$ cat config.mk
export PLATFORM = ihp-sg13g2
export DESIGN_NAME = fetch_stage_flat
export DESIGN_NICKNAME = d
export VERILOG_FILES = /design/src/rtl/fetch_stage_if.sv /design/src/rtl/fetch_stage.sv /design/src/flat_wrapper.sv
export SDC_FILE = /design/constraint.sdc
export NUM_CORES = 1
export LEC_CHECK = 0
export ABC_AREA = 1
export BUFFER_PORTS_ARGS = -buffer_cell sg13g2_buf_2
export CORE_UTILIZATION = 51
export DETAILED_ROUTE_END_ITERATION = 12
export PLACE_DENSITY = 0.81
export SYNTH_ARGS = -nofsm -noshare
export SYNTH_HDL_FRONTEND = slang
export SYNTH_SLANG_ARGS = --single-unit
export TNS_END_PERCENT = 100
$ cat constraint.sdc
create_clock -name clk -period 1.9 [get_ports clk]
set_input_delay 0.19 -clock clk [delete_from_list [all_inputs] [get_ports clk]]
set_output_delay 0.19 -clock clk [all_outputs]
set_load 0.05 [all_outputs]
$ cat src/rtl/fetch_stage_if.sv
// Fetch-stage bundle: decode-side control, imem read port and IF/ID latch outputs.
// Pure wiring, no latency of its own.
// Backpressure is carried by stall_en (decode) and imem_ready (memory).
interface fetch_stage_if;
    logic        stall_en;
    logic        branch_taken;
    logic [15:0] branch_target;
    logic [15:0] imem_instr;
    logic        imem_ready;
    logic [15:0] imem_addr;
    logic        imem_req;
    logic [15:0] if_id_instr;
    logic [15:0] if_id_pc_plus2;
    logic        if_id_valid;
    logic        halted;

    // Seen from the fetch stage itself
    modport master (
        input  stall_en, branch_taken, branch_target, imem_instr, imem_ready,
        output imem_addr, imem_req, if_id_instr, if_id_pc_plus2, if_id_valid, halted
    );

    // Seen from the surrounding pipeline / memory
    modport slave (
        output stall_en, branch_taken, branch_target, imem_instr, imem_ready,
        input  imem_addr, imem_req, if_id_instr, if_id_pc_plus2, if_id_valid, halted
    );
endinterface

$ cat src/rtl/fetch_stage.sv
// PC register, next-PC select and IF/ID latch for the 16-bit 5-stage pipeline.
// Latency: instruction fetched at edge N is on the IF/ID outputs right after edge N.
// Backpressure: decode stall holds everything; imem miss holds PC and inserts bubbles.
module fetch_stage #(
    parameter logic [15:0] RESET_PC   = 16'h0000,
    parameter logic [3:0]  HLT_OPCODE = 4'hF,
    parameter logic [15:0] NOP_INSTR  = 16'h0000
) (
    input  logic          clk,
    input  logic          rst_n,
    fetch_stage_if.master bus
);

    logic [15:0] pc_q, pc_d;
    logic [15:0] instr_q, instr_d;
    logic [15:0] pc_plus2_q, pc_plus2_d;
    logic        valid_q, valid_d;
    logic        halted_q, halted_d;
    logic [15:0] pc_plus2;

    // Sequential increment wraps naturally at 16 bits
    assign pc_plus2 = pc_q + 16'd2;

    // Next-state select in priority order: stall, redirect, halt, miss, fetch
    always_comb begin
        pc_d       = pc_q;
        instr_d    = instr_q;
        pc_plus2_d = pc_plus2_q;
        valid_d    = valid_q;
        halted_d   = halted_q;
        if (bus.stall_en) begin
            // Branch resolution is not trustworthy while decode is stalled
        end else if (bus.branch_taken) begin
            // Redirect and squash the wrong-path instruction, including a latched HLT
            pc_d       = bus.branch_target;
            instr_d    = NOP_INSTR;
            pc_plus2_d = 16'h0000;
            valid_d    = 1'b0;
            halted_d   = 1'b0;
        end else if (halted_q) begin
            // Frozen until a redirect or reset
        end else if (!bus.imem_ready) begin
            instr_d    = NOP_INSTR;
            pc_plus2_d = 16'h0000;
            valid_d    = 1'b0;
        end else begin
            instr_d    = bus.imem_instr;
            pc_plus2_d = pc_plus2;
            valid_d    = 1'b1;
            if (bus.imem_instr[15:12] == HLT_OPCODE) begin
                halted_d = 1'b1;
            end else begin
                pc_d = pc_plus2;
            end
        end
    end

    // State registers with synchronous reset taking priority over everything
    always_ff @(posedge clk) begin
        if (!rst_n) begin
            pc_q       <= RESET_PC;
            instr_q    <= NOP_INSTR;
            pc_plus2_q <= 16'h0000;
            valid_q    <= 1'b0;
            halted_q   <= 1'b0;
        end else begin
            pc_q       <= pc_d;
            instr_q    <= instr_d;
            pc_plus2_q <= pc_plus2_d;
            valid_q    <= valid_d;
            halted_q   <= halted_d;
        end
    end

    assign bus.imem_addr      = pc_q;
    assign bus.imem_req       = ~halted_q & rst_n;
    assign bus.if_id_instr    = instr_q;
    assign bus.if_id_pc_plus2 = pc_plus2_q;
    assign bus.if_id_valid    = valid_q;
    assign bus.halted         = halted_q;

endmodule

$ cat src/flat_wrapper.sv
// flat-port wrapper written by rule: the top's interface ports become plain ports
module fetch_stage_flat 
#(
    parameter logic [15:0] RESET_PC   = 16'h0000,
    parameter logic [3:0]  HLT_OPCODE = 4'hF,
    parameter logic [15:0] NOP_INSTR  = 16'h0000
)
  (clk, rst_n, bus_stall_en, bus_branch_taken, bus_branch_target, bus_imem_instr, bus_imem_ready, bus_imem_addr, bus_imem_req, bus_if_id_instr, bus_if_id_pc_plus2, bus_if_id_valid, bus_halted);
  fetch_stage_if bus_i ();
  input  logic clk;
  input  logic rst_n;
  input wire logic [$bits(bus_i.stall_en)-1:0] bus_stall_en;
  input wire logic [$bits(bus_i.branch_taken)-1:0] bus_branch_taken;
  input wire logic [$bits(bus_i.branch_target)-1:0] bus_branch_target;
  input wire logic [$bits(bus_i.imem_instr)-1:0] bus_imem_instr;
  input wire logic [$bits(bus_i.imem_ready)-1:0] bus_imem_ready;
  output wire logic [$bits(bus_i.imem_addr)-1:0] bus_imem_addr;
  output wire logic [$bits(bus_i.imem_req)-1:0] bus_imem_req;
  output wire logic [$bits(bus_i.if_id_instr)-1:0] bus_if_id_instr;
  output wire logic [$bits(bus_i.if_id_pc_plus2)-1:0] bus_if_id_pc_plus2;
  output wire logic [$bits(bus_i.if_id_valid)-1:0] bus_if_id_valid;
  output wire logic [$bits(bus_i.halted)-1:0] bus_halted;
  assign bus_i.stall_en = bus_stall_en;
  assign bus_i.branch_taken = bus_branch_taken;
  assign bus_i.branch_target = bus_branch_target;
  assign bus_i.imem_instr = bus_imem_instr;
  assign bus_i.imem_ready = bus_imem_ready;
  assign bus_imem_addr = bus_i.imem_addr;
  assign bus_imem_req = bus_i.imem_req;
  assign bus_if_id_instr = bus_i.if_id_instr;
  assign bus_if_id_pc_plus2 = bus_i.if_id_pc_plus2;
  assign bus_if_id_valid = bus_i.if_id_valid;
  assign bus_halted = bus_i.halted;
  fetch_stage #(.RESET_PC(RESET_PC), .HLT_OPCODE(HLT_OPCODE), .NOP_INSTR(NOP_INSTR)) u_core (.clk(clk), .rst_n(rst_n), .bus(bus_i));
endmodule
==> results of run 1 <==
[metrics by stage]
| stage | setup slack [ns] | area (um^2) | util, % |
|---|---|---|---|
| floorplan | 0.234 | 4770 | - |
| global placement | 0.406 | 5550 | 66.1 |
| detailed placement | 0.310 | 5550 | 66.1 |
| CTS | 0.296 | 5720 | 68.0 |
| global route | 0.112 | 5720 | 68.0 |
| finish | 0.305 | 5720 | 68.0 |
[sequential cells by signal, summed over array words and instances (netlist names)]
| signal | cells |
|---|---|
| u_core.bus.imem_addr | 16 |
| u_core.bus.halted | 1 |
| u_core.bus.if_id_instr | 16 |
| u_core.bus.if_id_valid | 1 |
| u_core.bus.if_id_pc_plus2 | 16 |
[metal layers]
metal   up-vias  part of all wire [%]  global-route usage (%)
Metal3       36                    45                    12.6
Metal1     1217                     -                       -
Metal2      949                    51                    19.8
Metal4        3                   3.0                       0
Metal5        -                  0.24                       0
[worst max-delay path, stage by stage, from the launching register on]
cell and delay, ns:
dfrbpq_1 0.23, nand2_2 0.09, nor3_2 0.15, nand4_1 0.17, nor3_2 0.16, nand3_1 0.19, nor3_2 0.17, xor2_1 0.17
o21ai_1 0.09, a21oi_2 0.06
[worst min-delay path by stage]
stage	cells after the start	end	startpoint	slack, ns
floorplan	2	u_core.bus.imem_addr[0]$_SDFFE_PN0P_	rst_n	0.28
finish	3	u_core.bus.imem_addr[0]$_SDFFE_PN0P_	bus_branch_target[0]	0.12
detailed placement	2	u_core.bus.if_id_pc_plus2[3]$_SDFFE_PN0P_	u_core.bus.if_id_pc_plus2[3]$_SDFFE_PN0P_	0.30
global placement	2	u_core.bus.if_id_pc_plus2[3]$_SDFFE_PN0P_	u_core.bus.if_id_pc_plus2[3]$_SDFFE_PN0P_	0.29
global route	3	u_core.bus.imem_addr[0]$_SDFFE_PN0P_	bus_branch_target[0]	0.11
CTS	3	u_core.bus.imem_addr[0]$_SDFFE_PN0P_	bus_branch_target[0]	0.11
[kinds of logic after synthesis]
kind of cell | Yosys count | share of synthesized area (%)
simple gates | 95 | 17.1
compound gates | 78 | 17.9
flops | 50 | 55.5
buf+inv | 39 | 7.32
xor+xnor | 6 | 1.97
other cells | 1 | 0.164
[where the power goes]
| group | internal (mW) | switching [mW] |
|---|---|---|
| logic | 0.0766 | 0.172 |
| clock network | 0.184 | 0.230 |
| registers | 1.47 | 0.0210 |
| total | 1.73 | 0.423 |
[final cells by class]
type / instances / area share [%]
flip-flops and latches: 50 / 42.9
multi-input cells: 179 / 28.6
repair buffers: 111 / 16.9
tie cells: 50 / 6.35
inverters: 24 / 2.48
clock buffers: 9 / 2.29
clock inverters: 6 / 0.571
[cell usage after synthesis (all sizes together)]
cell type / count / share of area (%)
a22oi: 19 / 4.7
o21ai: 12 / 2.5
a221oi: 6 / 2.0
dfrbpq: 50 / 55
xor2: 1 / 0.33
a21oi: 41 / 8.8
and2: 1 / 0.21
nor3: 6 / 1.7
tiehi: 1 / 0.16
buf: 15 / 4.1
nor4: 1 / 0.25
inv: 24 / 3.2
nand4: 2 / 0.49
nor2: 30 / 4.9
nand3: 3 / 0.62
nand2: 49 / 8.3
nor2b: 3 / 0.62
xnor2: 5 / 1.6
==> out/metrics.sh, run 1 <==
NFILLCELLS=443
PLACEABLE_CORE_AREA_UM2=8400
POST_LAYOUT_NONFILLER_INSTANCES=429
RELSLEWSLACK_PCT=87.7
GRT-OVFL-TOTAL=0
FINAL_MIN_PERIOD_OVER_CLOCK_PERIOD_PCT=83.9
CTS.REPAIR_TIMING.SETUP_BUFFER_COUNT=0
OVERALL_POWER_mW=2.15
WORSTPATHARRIVAL_NS=1.71
CRIT_PATH_END_KIND='register'
BOUNDARYPINS=88
START_KIND='register'
DRT_METAL2_WL_MM=4.68
POWER_LEAKAGE_nW=190
CLOCKROOTBUFFER='buf_4'
PIN_COUNT_OF_THE_BIGGEST_NET_ENTERING_GLOBAL_ROUTING=9
MAXSLEWVIOLCOUNT=0
CATEGORY_OF_THE_CRITICAL_SETUP_TIMING_PATH='register to register'
DRT_DRC_VIOLATIONS_LEFT=0
SETUP-TNS-FINAL_NS=0
MIN_HOLD_SLACK_NS=0.122
CRIT-REG2REG-LAUNCH='u_core.bus.imem_addr[1]$_SDFFE_PN0P_'
LAYOUT.CELLS.MOST_COMMON='buf_2'
POSTSYNTHCELLCOUNT=269
START_UTIL_PCT=52.5
DESIGN.FINAL.NETS=462
CTS_MAX_PATH_BUFFERS=2
FINAL-HOLD-VIOLATION-COUNT=0
ANTENNA_FOUND_INITIAL=0
SYNTH.AVG_CELL_AREA_UM2=16.4
DIE-HEIGHT_UM=128
ROUTED_VIA_DENSITY=5.14
CTS_BUFFERS=9
SYNTHTOLAYOUTAREAGROWTH_PCT=29.5
MAPPEDNETLISTAREA_UM2=4410
FRACTION_OF_LAYOUT_CELLS_WITH_A_SIZE_SUFFIX_ABOVE_1_PCT=25.4
PEAKVDDDROP_uV=4890
HTREE_LEVELS=3
CLOCK_SINKS=50
TRITONCTS_CLOCK_TREE='built'
DIE_WIDTH_UM=128
FIRST_GLOBAL_VIAS=2280
HPWL_MM=7.56
WORSTSKEWPAIRLATENCY_NS=0.23
OUTCOME='completed'
CRIT_PATH_START='u_core.bus.imem_addr[1]$_SDFFE_PN0P_'
POST_CTS.RESIZED_INSTANCES=0
DRT_PRE_ANTENNA_ITERS=4
MULTI_INPUT_AREA_UM2=1630
ROUTED_WL_MM=9.13
GRT_PASS1_WL_MM=14.0
POWER_PER_CELL_AREA_nW_PER_UM2=376
CLKTRANSATPATHREGS_NS=0.05
ANTENNA-DIODE-COUNT=0
MOST_FREQUENT_CELLS_IN_THE_LAYOUT='buf_2, dfrbpq_1, tiehi'
DRT.ANTENNA.VIOLATING_NETS=0
CAPTURING_ELEMENT_OF_THE_WORST_SETUP_PATH='u_core.bus.imem_addr[14]$_SDFFE_PN0P_'
FIN_CRIT_NS=1.59
DRT_ITER0_DRC=136
RSZ_0062_RAISED_AFTER_GLOBAL_ROUTING='false'
WL_PER_CELL_UM=21.3
REGTOREGENDPOINT='u_core.bus.imem_addr[14]$_SDFFE_PN0P_'
PORTBUFFERS=87
DETAILROUTE.VIA_COUNT=2205
FIN_WORST_SKEW_NS=0.00573
SYNTH_CELL_TYPES=26
TIMING.REG2REG.SETUP_SLACK_NS=0.31
FINALWEIGHTEDCONGESTION=0.533
METAL4ROUTEDLENGTH_UM=278
TOP_FANOUT_VALUE_ON_THE_CRITICAL_PATH=5
TAP-CELL-COUNT=0
GLOBALROUTETOTALUTIL_PCT=7.90
CORE.ROWCOUNT=24
SYNTH.YOSYS.WARNINGS=1
POST_CTS_HOLD_BUFFER_COUNT=0
PINS_OVER_THEIR_FANOUT_LIMIT=0
SEQCELLAREA_UM2=2450
FP.DIEAREA_UM2=16400
DPL.CELL_COUNT=414
FMAXACHIEVABLE_GHz=0.627
MIN-DELAY-PATH-CLASS='input port to register'
WORST_SLEW_PIN_SLEW_NS=0.308
R2R_CELLS=9
SETUP-VIOLATIONS-FINAL=0
POSTSYNTHREGISTERBITS=50
YS_SEQ_AREA_SHARE_PCT=55.5
DRV_CAP=0
CP.REQUIRED_NS=2.01
METAL3WIRELENGTH_MM=4.14
(Power assumes the default switching activity.)
==> run 2: changes to the inputs <==
==> constraint.sdc (replaced) <==
create_clock -name clk -period 1.5 [get_ports clk]
set_input_delay 0.15 -clock clk [delete_from_list [all_inputs] [get_ports clk]]
set_output_delay 0.15 -clock clk [all_outputs]
set_load 0.05 [all_outputs]
==> out/metrics.sh, run 2 (synthesized netlist as in run 1, its figures left out) <==
CRITICAL_PATH_BUF_INV_COUNT=0
GRT_PASS1_WL_MM=14.2
DRT_DRC_VIOLATIONS_LEFT=0
FINAL.SETUP.WORST_SLACK_NS=0.104
ANTENNA_FOUND_INITIAL=0
NFILLCELLS=438
SYNTHTOLAYOUTAREAGROWTH_PCT=32.3
POST_CTS_HOLD_BUFFER_COUNT=0
PORTBUFFERS=87
WORST_SLEW_PIN_SLEW_NS=0.194
DIE-HEIGHT_UM=128
DESIGN.FINAL.NETS=477
DETAILROUTE.VIA_COUNT=2239
DRT_METAL2_WL_MM=4.88
CRITICAL_PATH.SLOWEST_CELL='dfrbpq_2'
POST_DP_CELL_AREA_UM2=5620
CLKTRANSATPATHREGS_NS=0.05
ROUTED_VIA_DENSITY=5.03
DPL_WORST_SLACK_NS=0.0687
START_KIND='register'
FIN_CRIT_NS=1.40
FINAL_CORE_DENSITY_PCT=69.5
FIN_WORST_SKEW_NS=0.00583
MOST_FREQUENT_CELLS_IN_THE_LAYOUT='buf_2, tiehi, dfrbpq_1'
ROUTED_WL_MM=9.33
CTS_MAX_PATH_BUFFERS=2
METAL3WIRELENGTH_MM=4.31
HPWL_MM=7.68
PATH_CELLS='nand2_2 -> nor3_2 -> nand4_1 -> nor3_2 -> nand3_1 -> nor3_2 -> nand3_1 -> nand3_1 -> nand2_2 -> a21oi_2'
CORE.ROWCOUNT=24
CP.REQUIRED_NS=1.62
CPLARGESTDELAYFAMILY='simple AND/OR/NAND/NOR gates'
DRT_ITER0_DRC=108
CLOCK_SINKS=50
CRITICAL-PATH-MAX-STAGE-DELAY_NS=0.21
TOP_FANOUT_VALUE_ON_THE_CRITICAL_PATH=4
METAL4ROUTEDLENGTH_UM=136
FINAL-HOLD-VIOLATION-COUNT=0
PLACEABLE_CORE_AREA_UM2=8400
HTREE_LEVELS=3
POST-ROUTE-CELL-AREA_UM2=5840
CLOCKROOTBUFFER='buf_4'
MAXSLEWVIOLCOUNT=0
RELSLEWSLACK_PCT=92.3
POWER_PER_CELL_AREA_nW_PER_UM2=472
OVERALL_POWER_mW=2.75
SETUP-VIOLATIONS-FINAL=0
PINS_OVER_THEIR_FANOUT_LIMIT=0
MIN-DELAY-PATH-CLASS='input port to register'
GLOBALROUTETOTALUTIL_PCT=7.95
RSZ_0062_RAISED_AFTER_GLOBAL_ROUTING='true'
FINAL_MIN_PERIOD_OVER_CLOCK_PERIOD_PCT=93.1
FMAXACHIEVABLE_GHz=0.716
DRV_CAP=0
GRT-OVFL-TOTAL=0
CTS_BUFFERS=9
CATEGORY_OF_THE_CRITICAL_SETUP_TIMING_PATH='register to register'
POWER_LEAKAGE_nW=185
FINALWEIGHTEDCONGESTION=0.546
LAYOUT.CELLS.MOST_COMMON='buf_2'
WORSTSKEWPAIRLATENCY_NS=0.24
DIE_WIDTH_UM=128
OUTCOME='completed'
MAXUSEDROUTINGLAYER='Metal4'
WL_PER_CELL_UM=21.0
TAP-CELL-COUNT=0
START_UTIL_PCT=52.5
PIN_COUNT_OF_THE_BIGGEST_NET_ENTERING_GLOBAL_ROUTING=9
DRT.ANTENNA.VIOLATING_NETS=0
ANTENNA-DIODE-COUNT=0
CRIT_PATH_END_KIND='register'
BOUNDARYPINS=88
PEAKVDDDROP_uV=4220
FRACTION_OF_LAYOUT_CELLS_WITH_A_SIZE_SUFFIX_ABOVE_1_PCT=25.6
DRT_PRE_ANTENNA_ITERS=4
WORSTPATHARRIVAL_NS=1.52
TRITONCTS_CLOCK_TREE='built'
FP.DIEAREA_UM2=16400
FIRST_GLOBAL_VIAS=2292
## run 2: changes by cell type in the layout (fill, tap and decap cells not counted)
cell / before / now
buf_1: 24 / 40
dfrbpq_1: 50 / 46
dfrbpq_2: 0 / 4
nand2_1: 46 / 45
nand2_2: 3 / 4
## run 2: layout make-up
| type | count | area (um^2) | share of cell area (%) |
|---|---|---|---|
| clock buffers | 10 | 138 | 2.36 |
| inverters | 24 | 142 | 2.42 |
| repair buffers | 126 | 1070 | 18.4 |
| multi-input cells | 179 | 1640 | 28.0 |
| flip-flops and latches | 50 | 2460 | 42.0 |
| clock inverters | 6 | 32.7 | 0.559 |
| tie cells | 50 | 363 | 6.21 |
## run 2: timing repair
action	CTS	global route
setup buffers	0	7
resized for setup	0	1
setup endpoints to repair	0	6
## run 2: final timing paths
| kind | slack [ns] | start | cells after the start | endpoint |
|---|---|---|---|---|
| setup / recovery | 0.10 | u_core.bus.imem_addr[1]$_SDFFE_PN0P_ | 10 | u_core.bus.imem_addr[15]$_SDFFE_PN0P_ |
| hold / removal | 0.07 | bus_branch_target[0] | 3 | u_core.bus.imem_addr[0]$_SDFFE_PN0P_ |
| setup reg to reg | 0.10 | u_core.bus.imem_addr[1]$_SDFFE_PN0P_ | 10 | u_core.bus.imem_addr[15]$_SDFFE_PN0P_ |
| hold reg to reg | 0.31 | u_core.bus.if_id_pc_plus2[3]$_SDFFE_PN0P_ | 2 | u_core.bus.if_id_pc_plus2[3]$_SDFFE_PN0P_ |
## run 2: routing by layer
layer | vias up | GRT usage (%)
Metal3 | 32 | 13.2
Metal5 | - | 0
Metal4 | 0 | 0
Metal2 | 965 | 19.3
Metal1 | 1242 | -
## run 2: power breakdown
group          total (mW)  internal [mW]  switching [mW]
logic               0.324          0.103           0.221
clock network       0.545          0.241           0.304
registers            1.89           1.86          0.0253
total                2.75           2.20           0.550
## run 2: worst min-delay path: cells and delay by family
kind	cells	cell delay [ns]
buffers and inverters	2	0.09
AOI/OAI and AO/OA	1	0.05
## run 2: per-stage QoR
step / cells / setup TNS, ns / hold slack (ns)
6_report: 445 / 0 / 0.0713
5_1_grt: 445 / -0.149 / 0.0731
4_1_cts: 438 / 0 / 0.0649
3_5_place_dp: 422 / 0 / 0.295
3_3_place_gp: 422 / 0 / 0.294
2_1_floorplan: 318 / -0.214 / 0.237
==> run 3: changes to the inputs <==
--- a/config.mk
+++ b/config.mk
@@ -9,7 +9,9 @@
 export BUFFER_PORTS_ARGS = -buffer_cell sg13g2_buf_2
 export CORE_UTILIZATION = 51
 export DETAILED_ROUTE_END_ITERATION = 12
+export MAX_ROUTING_LAYER = Metal4
 export PLACE_DENSITY = 0.81
+export RECOVER_POWER = 50
 export SYNTH_ARGS = -nofsm -noshare
 export SYNTH_HDL_FRONTEND = slang
 export SYNTH_SLANG_ARGS = --single-unit
==> out/metrics.sh, run 3 (synthesized netlist as in run 1, its figures left out) <==
RELSLEWSLACK_PCT=90.5
FIRST_GLOBAL_VIAS=2322
PROPORTION_OF_POWER_DRAWN_BY_FLIP_FLOPS_AND_LATCHES_PCT=68.7
POWER_SWITCHING_mW=0.547
CP.REQUIRED_NS=1.62
GRT_PASS1_WL_MM=14.2
OUTCOME='completed'
CORE.ROWCOUNT=24
START_UTIL_PCT=52.5
PINS_OVER_THEIR_FANOUT_LIMIT=0
PATH_CELLS='nand2_2 -> nor3_2 -> nand4_1 -> nor3_2 -> nand3_1 -> nor3_2 -> nand3_1 -> nand3_1 -> nand2_2 -> a21oi_2'
GRT-OVFL-TOTAL=0
FMAXACHIEVABLE_GHz=0.718
DPL.CELL_COUNT=422
ROUTED_VIA_DENSITY=5.02
CLOCK_SINKS=50
PORTBUFFERS=87
OVERALL_POWER_mW=2.74
WORST_SLEW_PIN_SLEW_NS=0.238
PIN_COUNT_OF_THE_BIGGEST_NET_ENTERING_GLOBAL_ROUTING=9
POWER_LEAKAGE_nW=182
FINALWEIGHTEDCONGESTION=0.682
DRT_DRC_VIOLATIONS_LEFT=0
WORSTSKEWPAIRLATENCY_NS=0.24
PEAKVDDDROP_uV=4120
CTS_BUFFERS=9
CPLARGESTDELAYFAMILY='simple AND/OR/NAND/NOR gates'
FIN_CRIT_NS=1.39
HTREE_LEVELS=3
METAL4ROUTEDLENGTH_UM=203
DETAILROUTE.VIA_COUNT=2236
LAYOUT.CELLS.MOST_COMMON='buf_1'
TOP_FANOUT_VALUE_ON_THE_CRITICAL_PATH=4
CRITICAL_PATH.SLOWEST_CELL='dfrbpq_2'
CTS_MAX_PATH_BUFFERS=2
FINAL-HOLD-VIOLATION-COUNT=0
DIE_WIDTH_UM=128
SYNTHTOLAYOUTAREAGROWTH_PCT=30.5
CATEGORY_OF_THE_CRITICAL_SETUP_TIMING_PATH='register to register'
HPWL_MM=7.68
CLOCKROOTBUFFER='buf_4'
DRT_METAL2_WL_MM=4.78
ROUTED_WL_MM=9.27
MIN-DELAY-PATH-CLASS='input port to register'
CRITICAL-PATH-MAX-STAGE-DELAY_NS=0.20
GLOBALROUTETOTALUTIL_PCT=11.0
POWER_PER_CELL_AREA_nW_PER_UM2=476
ANTENNA_FOUND_INITIAL=0
DRT_PRE_ANTENNA_ITERS=4
FINAL_MIN_PERIOD_OVER_CLOCK_PERIOD_PCT=92.8
DRV_CAP=0
SWITCHING_PART_OF_THE_TOTAL_PCT=20.0
ANTENNA-DIODE-COUNT=0
FP.DIEAREA_UM2=16400
SETUP-TNS-FINAL_NS=0
DRT_ITER0_DRC=102
TAP-CELL-COUNT=0
FRACTION_OF_LAYOUT_CELLS_WITH_A_SIZE_SUFFIX_ABOVE_1_PCT=15.3
DESIGN.FINAL.NETS=477
P_INT_mW=2.20
FIN_WORST_SKEW_NS=0.00665
POST_LAYOUT_NONFILLER_INSTANCES=445
CRITICAL_PATH_BUF_INV_COUNT=0
TRITONCTS_CLOCK_TREE='built'
POWER.SHARE.COMBINATIONAL_PCT=11.5
MAXSLEWVIOLCOUNT=0
WORSTPATHARRIVAL_NS=1.51
DIE-HEIGHT_UM=128
PLACEABLE_CORE_AREA_UM2=8400
DRT.ANTENNA.VIOLATING_NETS=0
BOUNDARYPINS=88
POWER.SHARE.CLOCK_PCT=19.8
SETUP-VIOLATIONS-FINAL=0
START_KIND='register'
MOST_FREQUENT_CELLS_IN_THE_LAYOUT='buf_1, tiehi, dfrbpq_1'
METAL3WIRELENGTH_MM=4.28
CRIT_PATH_END_KIND='register'
WL_PER_CELL_UM=20.8
RSZ_0062_RAISED_AFTER_GLOBAL_ROUTING='true'
CLKTRANSATPATHREGS_NS=0.05
run 3: cell count changes in the layout (fill, tap and decap cells not counted):
cell,previous run,this run
buf_2,87,41
buf_1,40,86
run 3: final timing paths:
path,slack (ns),cells past startpoint,end,from
setup / recovery,0.11,10,u_core.bus.imem_addr[15]$_SDFFE_PN0P_,u_core.bus.imem_addr[1]$_SDFFE_PN0P_
hold / removal,0.07,3,u_core.bus.imem_addr[0]$_SDFFE_PN0P_,bus_branch_target[0]
setup reg to reg,0.11,10,u_core.bus.imem_addr[15]$_SDFFE_PN0P_,u_core.bus.imem_addr[1]$_SDFFE_PN0P_
hold reg to reg,0.31,2,u_core.bus.if_id_pc_plus2[9]$_SDFFE_PN0P_,u_core.bus.if_id_pc_plus2[9]$_SDFFE_PN0P_
run 3: per-stage QoR:
step | cell area (um^2) | hold slack, ns | utilization [%] | setup WS [ns]
floorplan | 4780 | 0.237 | - | -0.0654
global placement | 5620 | 0.294 | 66.8 | 0.150
detailed placement | 5620 | 0.295 | 66.8 | 0.0687
CTS | 5790 | 0.0649 | 68.9 | 0.0486
global route | 5760 | 0.0730 | 68.5 | -0.0522
finish | 5760 | 0.0720 | 68.5 | 0.108
run 3: repair_timing:
item / CTS / global route
setup endpoints to repair: 0 / 6
setup buffers: 0 / 7
hold buffers: 0 / 0
resized for setup: 0 / 1
run 3: power groups by stage:
stage | Combinational (mW) | Sequential, mW | Clock, mW
final | 0.315 | 1.89 | 0.542
after global routing | 0.346 | 1.89 | 0.611
after floorplan | 0.134 | 1.99 | 0
after detailed placement | 0.316 | 1.91 | 0
after global placement | 0.314 | 1.91 | 0
after CTS | 0.317 | 1.89 | 0.561
run 3: metal layers:
metal   global-route usage, %  up-vias  part of all wire [%]
Metal3                   13.1       42                    46
Metal2                   19.3      948                    52
Metal1                      -     1246                     -
Metal5                      -        -                     0
Metal4                 0.0292        0                   2.2
run 3: cell type report:
cell class / count / area [um^2]
tie: 50 / 363
inverter: 24 / 142
timing repair buffer: 126 / 989
sequential: 50 / 2460
multi-input combinational: 179 / 1640
clock inverter: 6 / 32.7
clock buffer: 10 / 138
fill: 467 / 2650
run 3: tightest hold or removal path: stages:
cell and delay (ns):
buf_2 0.06, inv_1 0.03, a21oi_1 0.05
